===== src/rtl/pwm_pulse_decoder.sv =====
// RC-style PWM receiver: measures pulse high time in microseconds and maps it to a
// 5-bit speed code, with glitch/over-length rejection and loss-of-signal fallback.
module pwm_pulse_decoder #(
  parameter int unsigned TICK_DIV     = 50,
  parameter int unsigned MIN_US       = 1000,
  parameter int unsigned MAX_US       = 2000,
  parameter int unsigned GLITCH_US    = 800,
  parameter int unsigned OVER_US      = 2200,
  parameter int unsigned TIMEOUT_US   = 25000,
  parameter int unsigned NEUTRAL_CODE = 15
) (
  input  logic        clk,
  input  logic        rst,
  input  logic        pwm_in,
  output logic [4:0]  speed_code,
  output logic        code_valid,
  output logic [15:0] pulse_width_us,
  output logic        signal_lost,
  output logic        pulse_err
);

  localparam int PW = (TICK_DIV > 1) ? $clog2(TICK_DIV) : 1;
  localparam int TW = $clog2(TIMEOUT_US + 1);

  typedef enum logic [1:0] {WAIT_LOW, ARMED, HIGH} state_t;

  state_t          state, state_nxt;
  logic            s1, s2, prev;
  logic            rise, fall, tick;
  logic [PW-1:0]   presc;
  logic [15:0]     width, w_now, diff, step;
  logic [TW-1:0]   los_cnt;
  logic            timeout, accept, err;
  logic [4:0]      code;

  // Synchroniser resets high so a pulse already in progress at reset release is
  // treated as "not yet low" and never produces a spurious rising edge.
  always_ff @(posedge clk or posedge rst) begin
    if (rst) begin
      s1   <= 1'b1;
      s2   <= 1'b1;
      prev <= 1'b1;
    end else begin
      s1   <= pwm_in;
      s2   <= s1;
      prev <= s2;
    end
  end

  assign rise = s2 & ~prev;
  assign fall = ~s2 & prev;
  assign tick = (presc == PW'(TICK_DIV - 1));

  always_ff @(posedge clk or posedge rst) begin
    if (rst)               presc <= '0;
    else if (rise || tick) presc <= '0;
    else                   presc <= presc + 1'b1;
  end

  // Width including this cycle's tick, so a pulse of N*TICK_DIV cycles reads N us.
  assign w_now = (tick && width != 16'hFFFF) ? width + 16'd1 : width;

  always_ff @(posedge clk or posedge rst) begin
    if (rst)                width <= '0;
    else if (rise)          width <= '0;
    else if (state == HIGH) width <= w_now;
  end

  always_ff @(posedge clk or posedge rst) begin
    if (rst)                                   los_cnt <= '0;
    else if (rise)                             los_cnt <= '0;
    else if (tick && los_cnt != TW'(TIMEOUT_US)) los_cnt <= los_cnt + 1'b1;
  end

  assign timeout = (los_cnt == TW'(TIMEOUT_US));

  always_comb begin
    diff = w_now - 16'(MIN_US);
    step = diff >> 5;
    if (w_now < 16'(MIN_US)) code = 5'd0;
    else if (step > 16'd31)  code = 5'd31;
    else                     code = step[4:0];
  end

  always_ff @(posedge clk or posedge rst) begin
    if (rst) state <= WAIT_LOW;
    else     state <= state_nxt;
  end

  always_comb begin
    state_nxt = state;
    accept    = 1'b0;
    err       = 1'b0;
    case (state)
      WAIT_LOW: if (!s2) state_nxt = ARMED;
      ARMED:    if (rise) state_nxt = HIGH;
      HIGH: begin
        if (w_now > 16'(OVER_US)) begin
          err       = 1'b1;
          state_nxt = WAIT_LOW;
        end else if (fall) begin
          state_nxt = ARMED;
          if (w_now < 16'(GLITCH_US)) err = 1'b1;
          else                        accept = 1'b1;
        end
      end
      default: state_nxt = WAIT_LOW;
    endcase
  end

  // An accepted pulse takes priority over a timeout landing in the same cycle.
  always_ff @(posedge clk or posedge rst) begin
    if (rst) begin
      speed_code     <= 5'(NEUTRAL_CODE);
      code_valid     <= 1'b0;
      pulse_width_us <= '0;
      signal_lost    <= 1'b1;
      pulse_err      <= 1'b0;
    end else begin
      code_valid <= accept;
      pulse_err  <= err;
      if (accept) begin
        speed_code     <= code;
        pulse_width_us <= w_now;
        signal_lost    <= 1'b0;
      end else if (timeout) begin
        speed_code  <= 5'(NEUTRAL_CODE);
        signal_lost <= 1'b1;
      end
    end
  end

endmodule


===== config.mk =====
export PLATFORM = asap7
export DESIGN_NAME = pwm_pulse_decoder
export DESIGN_NICKNAME = d
export VERILOG_FILES = /design/src/rtl/pwm_pulse_decoder.sv
export SDC_FILE = /design/constraint.sdc
export NUM_CORES = 1
export LEC_CHECK = 0
export BUFFER_PORTS_ARGS = -buffer_cell BUFx2_ASAP7_75t_R
export CORE_MARGIN = 0.75
export CORE_UTILIZATION = 35
export CORNER = WC
export DETAILED_ROUTE_END_ITERATION = 12
export GPL_ROUTABILITY_DRIVEN = 0
export PLACE_DENSITY_LB_ADDON = 0.3
export SETUP_SLACK_MARGIN = 30.0
export SLEW_MARGIN = 20
export SYNTH_ARGS = -nofsm -noshare
export SYNTH_HDL_FRONTEND = slang
export SYNTH_SLANG_ARGS = --single-unit
export TNS_END_PERCENT = 100

===== constraint.sdc =====
# times in ps, capacitances in fF
create_clock -name clk -period 1000 [get_ports clk]
set_input_delay 50 -clock clk [delete_from_list [all_inputs] [get_ports clk]]
set_output_delay 50 -clock clk [all_outputs]
set_load 2 [all_outputs]

==> After elaboration in Yosys (flattened, before gate mapping) <==
Index checks and enable logic that the tools add are counted.
{ "totals": {"reg_bits": 66, "in_bits": 3, "word_cells": 66} }
{ "classes": {"n_addsub": 4, "magnitude_cmp": 4, "n_eq_ne": 9, "n_mux": 25, "n_bitwise": 4, "n_reduce_logical": 8} }
{ "ops": {"columns": ["operator", "n"], "rows": [
  ["$mux W16", 3],
  ["$lt A16 B10 Y1 const B", 2],
  ["$mux W15", 2],
  ["$mux W5", 4],
  ["$add A16 B1 Y16 const B", 1],
  ["$gt A16 B12 Y1 const B", 1],
  ["$ne A16 B16 Y1 const B", 1],
  ["$sub A16 B10 Y16 const B", 1],
  ["$add A15 B1 Y15 const B", 1],
  ["$eq A15 B15 Y1 const B", 1],
  ["$ne A15 B15 Y1 const B", 1],
  ["$gt A11 B5 Y1 const B", 1],
  ["$mux W1", 10],
  ["$mux W2", 4],
  ["$add A6 B1 Y6 const B", 1],
  ["$eq A6 B6 Y1 const B", 1],
  ["$mux W6", 1],
  ["$pmux W2 S3", 1],
  ["$reduce_bool A2 Y1", 3],
  ["$ne A2 B2 Y1 const B", 2],
  ["$ne A3 B2 Y1 const B", 1],
  ["$reduce_and A3 Y1", 1],
  ["$and A1 B1 Y1", 2],
  ["$eq A2 B1 Y1 const B", 1],
  ["other kinds (5)", 7]
]} }

==> Longest topological paths before layout <==
Gate-level depths: netlist of run 1.
{ "logic_depth": {"depth_word": 9, "ltp_mapped": 13, "mapped_depth_nobuf": 9} }

==> Worst setup path after synthesis of run 1 <==
OpenSTA, ideal clock, no wires.
{ "synth_path": {"kind": "reg-to-reg", "from": "reg width[1]", "to": "reg pulse_width_us[1]", "setup_ps": 34.7, "t_arrival_ps": 636.1, "required_ps": 965.3, "setup_slack_ps": 329.2, "path_stages_with_launch": 12, "n_path_buf": 3, "period_less_slack_ps": 670.8, "cell_sequence": "DFFASRHQNx1 BUFx6f OR3x1 BUFx6f OR3x1 OR3x1 OR4x1 XOR2x2 OA31x2 BUFx3 AND3x1 AO21x1"} }
{ "synth_via": {"elab_chain_cells": 8, "word_cells_on_any_way": 10} }
{ "synth_rtl": {"columns": ["item", "line", "text"], "rows": [
  ["from (decl)", "31", "logic [15:0] width, w_now, diff, step;"],
  ["from (signal assigned)", "66", "else if (state == HIGH) width <= w_now;"],
  ["branches (longest 2 deep; another with $add A16 B1 Y16)", null, null],
  ["$mux W16 (*)", "61", "assign w_now = (tick && width != 16'hFFFF) ? width + 16'd1 : width;"],
  ["$lt A16 B10 Y1", "103", "if (w_now < 16'(GLITCH_US)) err = 1'b1;"],
  ["$mux W1", "103", null],
  ["$mux W1", "101", "end else if (fall) begin"],
  ["$mux W1", "98", "if (w_now > 16'(OVER_US)) begin"],
  ["$mux W1", "94", "case (state)"],
  ["to (signal assigned)", "124", "pulse_width_us <= w_now;"],
  ["to (decl)", "17", "output logic [15:0] pulse_width_us,"]
]} }
Every way passes the cells marked *.
A chain may end at the register's enable or synchronous reset.

==> Worst setup path after layout of run 1 <==
{ "layout_path": {"from": "reg width[0]", "to": "reg speed_code[3]"} }
{ "layout_via": {"elab_chain_cells": 9, "word_cells_on_any_way": 17} }
{ "layout_rtl": {"columns": ["item", "line", "text"], "rows": [
  ["branches (longest 2 deep; another with $add A16 B1 Y16)", null, null],
  ["$mux W16 (*)", "61", null],
  ["branches (longest 6 deep; another with $sub A16 B10 Y16)", null, null],
  ["to (signal assigned)", "114", "speed_code <= 5'(NEUTRAL_CODE);"],
  ["to (signal assigned)", "123", "speed_code <= code;"],
  ["to (signal assigned)", "127", "speed_code <= 5'(NEUTRAL_CODE);"],
  ["to (decl)", "15", "output logic [4:0] speed_code,"]
]} }
Marks and branches as above.

==> impl_metrics.csv, run 1 <==
group,metric,value,unit
clock_tree,cts-root-buf,"BUFx4",
place,port_buffers,26,
synth,ys_types,37,
hold_path,hp-class,"in -> reg",
clock_tree,cts_made_buffers,9,
setup_path,cp_slowest_cell,"DFFASRHQNx1",
timing,whs,9.20,ps
power_and_ir_drop,ir_drop,0.589,mV
clock_tree,clock_sinks,66,
power_and_ir_drop,leakagePower,659,nW
layout,multi_input_area,27.7,µm²
global_route,grt_max_degree,36,
floorplan,ios,27,
layout,seq_area,25.0,µm²
run_status,status,"finished, final reports clean",
power_and_ir_drop,powerDensity,2180,mW/mm²
place,place_inst,559,
floorplan,rows,47,
timing,finalCritPeriodShare,0.832,
synth,syn_avg_cell_area,0.144,µm²
routing,wl_m4,77,µm
flow_run,cap_violations,0,
timing,layout_setup_ws,168,ps
synth,synth_cells,398,
clock_tree,cts_tree,"built",
global_route,grt-ovfl-total,0,
timing,layout_min_cycle_time,832,ps
layout,drive_above_1_share,0.260,
layout,num-fill-cells,794,
layout,diodes,0,
timing,finalHoldViolations,0,
setup_path,cp-start-kind,"flip-flop",
routing,dr_wl_m3,473,µm
synth,syn_area,57.5,µm²
clock_tree,path_clk_slew,32,ps
layout,area_growth,12.5,%
routing,wl_per_cell,1.71,µm
layout,fin_cells,578,
clock_tree,clock_tree.htree_level_count,3,
setup_path,path_cells,"OR3x1, OR3x1, OR3x1, OR4x1, XNOR2x1, AO22x1, NAND2x2, OA21x2",
routing,drtIter0Drc,98,
setup_path,worstPathArrival,895,ps
setup_path,max_stage_delay,143,ps
timing,setup_tns,0,ps
routing,viasPerCell,6.59,
routing,wirelength,986,µm
global_route,grtUsageTotal,0.0614,
setup_path,crit_top_cell,"OR3x1",
floorplan,fp.dieArea,205,µm²
setup_path,cp_max_fo,20,
layout,final_cell_mix,"66 x DFFASRHQNx1, 66 x TIEHIx1, 46 x INVx1, 35 x AND3x1, 32 x BUFx2",
floorplan,core-area,162,µm²
timing,worst_pin_slew,221,ps
global_route,grt_pass1_vias,3455,
routing,vias,3808,
layout,nets,482,
timing,finalMaxSlewViolations,0,
place,hpwl,730,µm
setup_path,cp-end-kind,"flip-flop",
setup_path,criticalPathCategory,"reg -> reg",
setup_path,required,1062,ps
routing,dr.pass1.iters,4,
clock_tree,cts_resized,0,
global_route,grt_pass1_wl,1.64,mm
timing,skew,6.73,ps
synth,ys_seq_elements,66,
routing,wl_m2,403,µm
floorplan,die-width,14.3,µm
power_and_ir_drop,total_power,141,µW
timing,setup_viol,0,
clock_tree,clockBufferDepth,2,
floorplan,die_h,14.3,µm
timing,rsz0062_at_grt,"false",
place,pre_cts_ws,168,ps
synth,yosys_warnings,1,
floorplan,start_util,0.354,
clock_tree,clk_latency,92,ps
timing,max_freq,1200,MHz
routing,drtAntennaViolNets,0,
timing,max_slew_margin,0.308,
synth,seq_area_frac_synth,0.435,
routing,drc,0,
-- synth_stat cells --
library cell   n  share of area
AO31x2         5          0.020
AOI221x1       1         0.0036
OR5x1          4         0.0081
OA21x2         6          0.011
BUFx2         18          0.023
XOR2x2        11          0.031
AO221x1        1         0.0025
BUFx12f        1         0.0046
NAND2x1       23          0.035
NAND3x1        1         0.0028
OA31x2         1         0.0038
NOR2x1        11          0.017
AOI211x1       2         0.0061
XNOR2x2       10          0.028
AO21x1        22          0.033
BUFx4f         1         0.0020
BUFx6f         5          0.013
NAND2x2        1         0.0025
BUFx3          1         0.0015
OR3x1         19          0.029
OR4x1         10          0.018
INVx5          1         0.0018
XNOR2x1        1         0.0030
OAI22x1        2         0.0051
AND3x1        35          0.053
OA211x2       10          0.020
AND2x2        24          0.037
DFFASRHQNx1   66           0.44
NOR3x1         4          0.011
AOI21x1       13          0.026
INVx1         47          0.036
AO22x1         4         0.0091
AND4x1         6          0.011
OR2x2          9          0.014
OAI21x1       15          0.030
TIEHIx1        1        0.00076
AND5x1         6          0.012
-- cell families after synthesis --
group | after synthesis | synth area share
AO/OA/AOI/OAI | 82 | 0.172
other | 1 | 0.000761
flip-flops | 66 | 0.435
buffers and inverters | 74 | 0.0812
XOR/XNOR | 22 | 0.0616
AND/OR/NAND/NOR | 153 | 0.249
-- routing by layer --
metal,track usage,up-vias,part of all wire
M5,0.0237,0,0.031
M7,0,-,0
M2,0.140,2149,0.41
M4,0.0198,22,0.078
M6,0,0,0
M3,0.117,189,0.48
M1,-,1448,-
-- worst paths after layout --
| check | startpoint | slack (ps) | to | depth (start not counted) |
|---|---|---|---|---|
| worst min register to register | s1 | 61 | s2 | 1 |
| worst max register to register | width[0] | 168 | speed_code[3] | 8 |
| max in group asynchronous | rst | 742 | speed_code[1] | 4 |
| min in group asynchronous | rst | 17 | pulse_width_us[10] | 3 |
| worst min-delay path | pwm_in | 9 | s1 | 3 |
| worst max-delay path | width[0] | 168 | speed_code[3] | 8 |
-- critical path: cells and delay by family, from the launching register on --
kind             cells  cell delay, ps
XOR/XNOR             1              44
AO/OA/AOI/OAI        2             174
flip-flops           1             143
AND/OR/NAND/NOR      5             437
-- flip-flops by register name (all words and copies together) (netlist names) --
signal	flops
prev	1
state	2
s1	1
los_cnt	15
signal_lost	1
s2	1
presc	6
pulse_width_us	16
width	16
code_valid	1
speed_code	5
pulse_err	1
-- cell type report --
class                   count  share of cell area
multi-input cells         257               0.429
clock inverters             3             0.00383
inverters                  48              0.0338
repair buffers             31              0.0350
tie cells                  66              0.0447
well taps                  94              0.0424
flip-flops and latches     66               0.387
clock buffers              13              0.0239
-- stage by stage --
stage	cell area, µm²	utilization
final	64.6	0.398
after global routing	64.6	0.398
after CTS	64.6	0.398
after detailed placement	62.6	0.386
after global placement	62.6	0.386
after floorplan	60.3	-
-- repair_timing --
action                     4_1_cts  5_1_grt
hold endpoints to repair        27        0
setup endpoints to repair        0        0
setup buffers                    0        0
hold buffers                     3        0
-- report_power, final --
group | switching (mW) | internal, mW | leakage, nW
combinational | 0.0193 | 0.0184 | 501
clock | 0.0219 | 0.0230 | 30.5
sequential | 0.00718 | 0.0505 | 127
No activity file was read; power rests on OpenSTA's default activity.
==> run 2: changes to the inputs <==
- clock period: 1000 -> 710 ps (I/O delays scaled with it)
==> run 2 against run 1 <==
Net effect:
- power increased by 44%
- utilization rose by 1.4 points
- register-to-register slack got worse by 120 ps
- clock power rose by 41%
- flip-flop and latch count unchanged
- non-clock buffer count rose by 29
- final cell count rose by 5.2%
- via count up 3.5%
- setup slack worse by 120 ps
- die area unchanged
- maximum frequency up 26%
- clock skew shrank 0.32 ps
==> impl_metrics.csv, run 2 (same netlist as run 1, synthesis figures left out) <==
group,metric,value,unit
power_and_ir_drop,ir_drop,0.906,mV
setup_path,r2r_setup_slack,51,ps
timing,finalCritPeriodShare,0.929,
global_route,grtUsageTotal,0.0649,
layout,reg.largest.list,"pulse_width_us (16), width (16), los_cnt (15)",
place,pre_cts_ws,17.6,ps
power_and_ir_drop,total_power,203,µW
timing,max_freq,1520,MHz
timing,finalHoldViolations,0,
timing,rsz0062_at_grt,"false",
floorplan,start_util,0.354,
global_route,grt_pass1_vias,3570,
routing,dr.pass1.iters,3,
setup_path,max_stage_delay,123,ps
timing,finalMaxSlewViolations,0,
layout,drive_above_1_share,0.305,
setup_path,cp_max_fo,14,
layout,nets,512,
layout,diodes,0,
setup_path,r2r_end,"pulse_width_us[0]",
setup_path,criticalPathCategory,"reg -> reg",
floorplan,core-area,162,µm²
layout,seq_area,25.0,µm²
timing,layout_min_cycle_time,659,ps
clock_tree,cts_made_buffers,9,
run_status,status,"finished, final reports clean",
clock_tree,cts_tree,"built",
timing,max_slew_margin,0.296,
routing,viasPerCell,6.49,
place,hpwl,767,µm
flow_run,cap_violations,0,
clock_tree,clockBufferDepth,2,
setup_path,cp-end-kind,"flip-flop",
layout,area_growth,16.5,%
setup_path,reg2reg_depth,9,
clock_tree,clock_tree.htree_level_count,3,
layout,final_cell_mix,"66 x DFFASRHQNx1, 66 x TIEHIx1, 57 x BUFx2, 46 x INVx1, 35 x AND3x1",
routing,drtIter0Drc,66,
global_route,grt_pass1_wl,1.73,mm
setup_path,crit_buf_inv,1,
hold_path,hp-class,"in -> async",
floorplan,die_h,14.3,µm
clock_tree,cts-root-buf,"BUFx4",
floorplan,fp.dieArea,205,µm²
global_route,grt_max_degree,39,
power_and_ir_drop,leakagePower,709,nW
setup_path,cp-start-kind,"flip-flop",
timing,worst_pin_slew,225,ps
power_and_ir_drop,powerDensity,3030,mW/mm²
setup_path,r2r_start,"width[3]",
setup_path,worstPathArrival,721,ps
routing,vias,3943,
global_route,grt-ovfl-total,0,
floorplan,ios,27,
layout,fin_cells,608,
routing,drtAntennaViolNets,0,
clock_tree,path_clk_slew,34,ps
setup_path,required,772,ps
clock_tree,clock_sinks,66,
floorplan,die-width,14.3,µm
clock_tree,clk_latency,92,ps
floorplan,rows,47,
setup_path,path_cells,"OR5x1, OR4x1, NAND2x1, OAI21x1, AO31x2, AO22x2, BUFx3, OA211x2, AOI21x1",
routing,wirelength,1.04,mm
layout,num-fill-cells,795,
layout,multi_input_area,27.9,µm²
timing,setup_viol,0,
place,port_buffers,26,
timing,layout_setup_ws,50.7,ps
timing,skew,6.41,ps
routing,drc,0,
place,place_inst,577,
setup_path,cp_slowest_cell,"DFFASRHQNx1",
setup_path,crit_family,"simple AND/OR/NAND/NOR gates",
routing,wl_per_cell,1.72,µm
timing,setup_tns,0,ps
run 2: power by group:
group | internal [mW] | switching (mW)
Sequential | 0.0712 | 0.00861
Clock | 0.0324 | 0.0309
Combinational | 0.0287 | 0.0303
Total | 0.132 | 0.0698
run 2: final cells by class:
type / instances / share of cell area
clock buffer: 13 / 0.0231
clock inverter: 3 / 0.00370
inverter: 48 / 0.0327
multi-input combinational: 258 / 0.417
sequential: 66 / 0.374
tap: 94 / 0.0409
tie: 66 / 0.0431
timing repair buffer: 60 / 0.0662
run 2: layer usage:
| layer | share of wire | up-vias | global-route usage | wire length (µm) |
|---|---|---|---|---|
| M1 | - | 1508 | - | - |
| M2 | 0.42 | 2241 | 0.151 | 436 |
| M3 | 0.50 | 173 | 0.127 | 517 |
| M4 | 0.064 | 21 | 0.0161 | 67 |
| M5 | 0.021 | 0 | 0.0233 | 22 |
| M6 | 0 | 0 | 0 | 0 |
| M7 | 0 | - | 0 | 0 |
run 2: what timing repair did:
action,CTS,global route
resized for setup,0,2
pin swaps,1,1
endpoints found under the hold margin,31,0
setup buffers,0,10
hold buffers,4,0
cloned,1,0
endpoints found under the setup margin,11,17
run 2: metrics by stage:
stage | utilization | hold WS, ps | area (µm²)
after floorplan | - | 16.6 | 60.3
after global placement | 0.394 | 42.4 | 64.0
after detailed placement | 0.394 | 42.4 | 64.0
after CTS | 0.407 | 0.345 | 66.1
after global routing | 0.412 | 0.330 | 67.0
final | 0.412 | 2.01 | 67.0
run 2: worst max path at each step:
stage,from,to,slack [ps],depth (start not counted)
2_1_floorplan,width[1],pulse_width_us[1],39,11
3_5_place_dp,width[3],speed_code[0],18,9
5_1_grt,presc[3],pulse_width_us[0],32,10
6_report,width[3],pulse_width_us[0],51,9
3_3_place_gp,width[3],speed_code[0],28,9
4_1_cts,presc[1],pulse_width_us[10],17,9
run 2: worst reg2reg max path, stage delays in order, from the launching register on:
cell	delay (ps)
DFFASRHQNx1	123
OR5x1	97
OR4x1	84
NAND2x1	57
OAI21x1	31
AO31x2	35
AO22x2	60
BUFx3	54
OA211x2	69
AOI21x1	19
==> run 3: changes to the inputs <==
- ABC_AREA: unset -> 1
- CELL_PAD_IN_SITES_DETAIL_PLACEMENT: unset -> 1
- CELL_PAD_IN_SITES_GLOBAL_PLACEMENT: unset -> 2
==> run 3 against run 2 <==
Net effect:
- maximum frequency fell by 0.33%
- area after synthesis rose by 8.6%
- cell area rose by 10%
- die area rose by 7.7%
- clock power fell by 2%
- first-iteration DRC count rose by 29%
- critical path depth rose by 7
- global-route usage rose by 0.44 points
==> impl_metrics.csv, run 3 <==
group,metric,value,unit
layout,final_area,73.9,µm²
routing,dr.pass1.iters,3,
layout,area_growth,18.4,%
setup_path,max_stage_delay,111,ps
setup_path,criticalPathCategory,"reg -> reg",
layout,final_cell_mix,"88 x INVx1, 66 x DFFASRHQNx1, 66 x TIEHIx1, 65 x NOR2x1, 62 x NAND2x1",
timing,finalCritPeriodShare,0.932,
floorplan,core-area,176,µm²
synth,ys_types,35,
place,port_buffers,26,
place,hpwl,916,µm
synth,synth.most_common_cell,"INVx1",
timing,rsz0062_at_grt,"false",
clock_tree,cts_made_buffers,9,
layout,reg.largest.list,"pulse_width_us (16), width (16), los_cnt (15)",
power_and_ir_drop,ir_drop,0.614,mV
run_status,status,"finished, final reports clean",
timing,finalHoldViolations,0,
synth,syn_avg_cell_area,0.133,µm²
layout,diodes,0,
setup_path,reg2reg_depth,16,
routing,drtAntennaViolNets,0,
floorplan,rows,49,
setup_path,cp_slowest_cell,"DFFASRHQNx1",
synth,yosys_warnings,1,
synth,yosys-top-cells-count,"89 x INVx1, 66 x DFFASRHQNx1, 66 x NOR2x1",
floorplan,die-width,14.9,µm
synth,synth_cells,470,
clock_tree,path_clk_slew,33,ps
routing,drc,0,
setup_path,r2r_start,"width[12]",
routing,vias,4097,
setup_path,cp-start-kind,"flip-flop",
timing,layout_min_cycle_time,661,ps
clock_tree,clock_tree.htree_level_count,3,
synth,synth_ff_type,"DFFASRHQNx1",
timing,layout_setup_ws,48.6,ps
routing,wirelength,1.19,mm
setup_path,path_cells,"NOR2x1, NAND2x1, INVx1, NAND2x1, OAI21x1, BUFx2, OAI21x1, BUFx2, NOR3x1, NAND2x1, NAND3x1, AOI21x1, NAND2x2, BUFx4f, BUFx3, OAI21x1",
layout,drive_above_1_share,0.239,
routing,viasPerCell,5.85,
power_and_ir_drop,leakagePower,818,nW
synth,synthTopCellsByArea,"DFFASRHQNx1 40%, NOR2x1 9.2%, NAND2x1 8.8%",
flow_run,cap_violations,0,
timing,max_freq,1510,MHz
synth,async_flop_share,1.00,
layout,final_common_cell,"INVx1",
synth,ys_seq_elements,66,
clock_tree,clock_sinks,66,
setup_path,r2r_end,"pulse_width_us[3]",
timing,worst_pin_slew,207,ps
hold_path,hp-class,"in -> async",
global_route,grt_pass1_vias,4044,
layout,nets,601,
clock_tree,clk_latency,92,ps
routing,drtIter0Drc,85,
global_route,grt-ovfl-total,0,
setup_path,cp_max_fo,6,
clock_tree,cts_tree,"built",
setup_path,worstPathArrival,721,ps
floorplan,fp.dieArea,221,µm²
timing,finalMaxSlewViolations,0,
timing,max_slew_margin,0.355,
global_route,grtUsageTotal,0.0693,
setup_path,cp-end-kind,"flip-flop",
synth,yosysTopAreaCell,"DFFASRHQNx1",
timing,setup_tns,0,ps
clock_tree,clockBufferDepth,2,
global_route,grt_max_degree,43,
timing,setup_viol,0,
clock_tree,cts-root-buf,"BUFx4",
floorplan,die_h,14.9,µm
routing,wl_per_cell,1.69,µm
synth,syn_area,62.4,µm²
synth,synth.top_cell.area_share,0.401,
place,place_area,70.0,µm²
power_and_ir_drop,powerDensity,2050,mW/mm²
setup_path,r2r_setup_slack,49,ps
global_route,grt_pass1_wl,1.97,mm
setup_path,required,770,ps
floorplan,start_util,0.354,
floorplan,ios,27,
place,pre_cts_ws,2.96,ps
timing,skew,6.12,ps
synth,seq_area_frac_synth,0.401,
run 3: cell types whose count changed after synthesis, moves of 10 or more:
cell | before | now
OR3x1 | 19 | 4
NAND2x1 | 23 | 63
AND3x1 | 35 | 12
NOR2x1 | 11 | 66
INVx1 | 47 | 89
OR4x1 | 10 | 0
OAI21x1 | 15 | 29
AND2x2 | 24 | 14
run 3: final cells by class:
type                       count  area (µm²)
multi-input combinational    299        32.3
clock inverter                 1      0.0875
tie                           66        2.89
clock buffer                  14        1.62
tap                           98        2.86
timing repair buffer          66        5.16
fill                        1172         103
sequential                    66        25.0
inverter                      90        3.98
run 3: kinds of logic (layout without fill, tap and decap cells):
group | after synthesis | after routing | synth area share
compound gates | 89 | 89 | 0.165
xor+xnor | 14 | 14 | 0.0360
flops | 66 | 66 | 0.401
other cells | 1 | 66 | 0.000701
simple gates | 196 | 196 | 0.311
buf+inv | 104 | 171 | 0.0869
run 3: worst max-delay path by stage:
stage	start	to	cells after the start
floorplan	width[1]	speed_code[0]	14
global placement	width[5]	pulse_width_us[8]	15
detailed placement	width[5]	pulse_width_us[10]	15
CTS	presc[0]	speed_code[2]	16
global route	width[12]	pulse_width_us[3]	16
finish	width[12]	pulse_width_us[3]	16
run 3: worst max-delay path, delay by kind of cell, from the launching register on:
kind / cells / cell delay (ps)
and+or+nand+nor: 7 / 205
buffers and inverters: 5 / 186
AOI/OAI and AO/OA: 4 / 121
DFF: 1 / 111
run 3: power by group:
| part | leakage [nW] | internal [mW] | switching (mW) |
|---|---|---|---|
| logic | 666 | 0.00996 | 0.0224 |
| clock network | 29.0 | 0.0324 | 0.0298 |
| registers | 123 | 0.0542 | 0.00184 |
run 3: layer usage:
| layer | global-route usage | wire length (µm) | up-vias |
|---|---|---|---|
| M1 | - | - | 1650 |
| M2 | 0.163 | 526 | 2308 |
| M3 | 0.135 | 582 | 107 |
| M4 | 0.0179 | 45 | 32 |
| M5 | 0.0222 | 30 | 0 |
| M6 | 0 | 0 | 0 |
| M7 | 0 | 0 | - |
run 3: per-stage QoR:
stage          cells  utilization  total power [mW]  hold WS [ps]
2_1_floorplan    535            -            0.0851          16.6
3_3_place_gp     664        0.397            0.0893          42.4
3_5_place_dp     664        0.397            0.0899          42.5
4_1_cts          692        0.414             0.153          14.5
5_1_grt          700        0.419             0.158          12.3
6_report         700        0.419             0.151          15.7
run 3: timing repair:
action	in CTS	in global routing
cloned	0	0
setup endpoints to repair	19	19
pin swaps	2	2
resized for setup	1	5
endpoints found under the hold margin	34	0
hold buffers	4	0
setup buffers	9	8
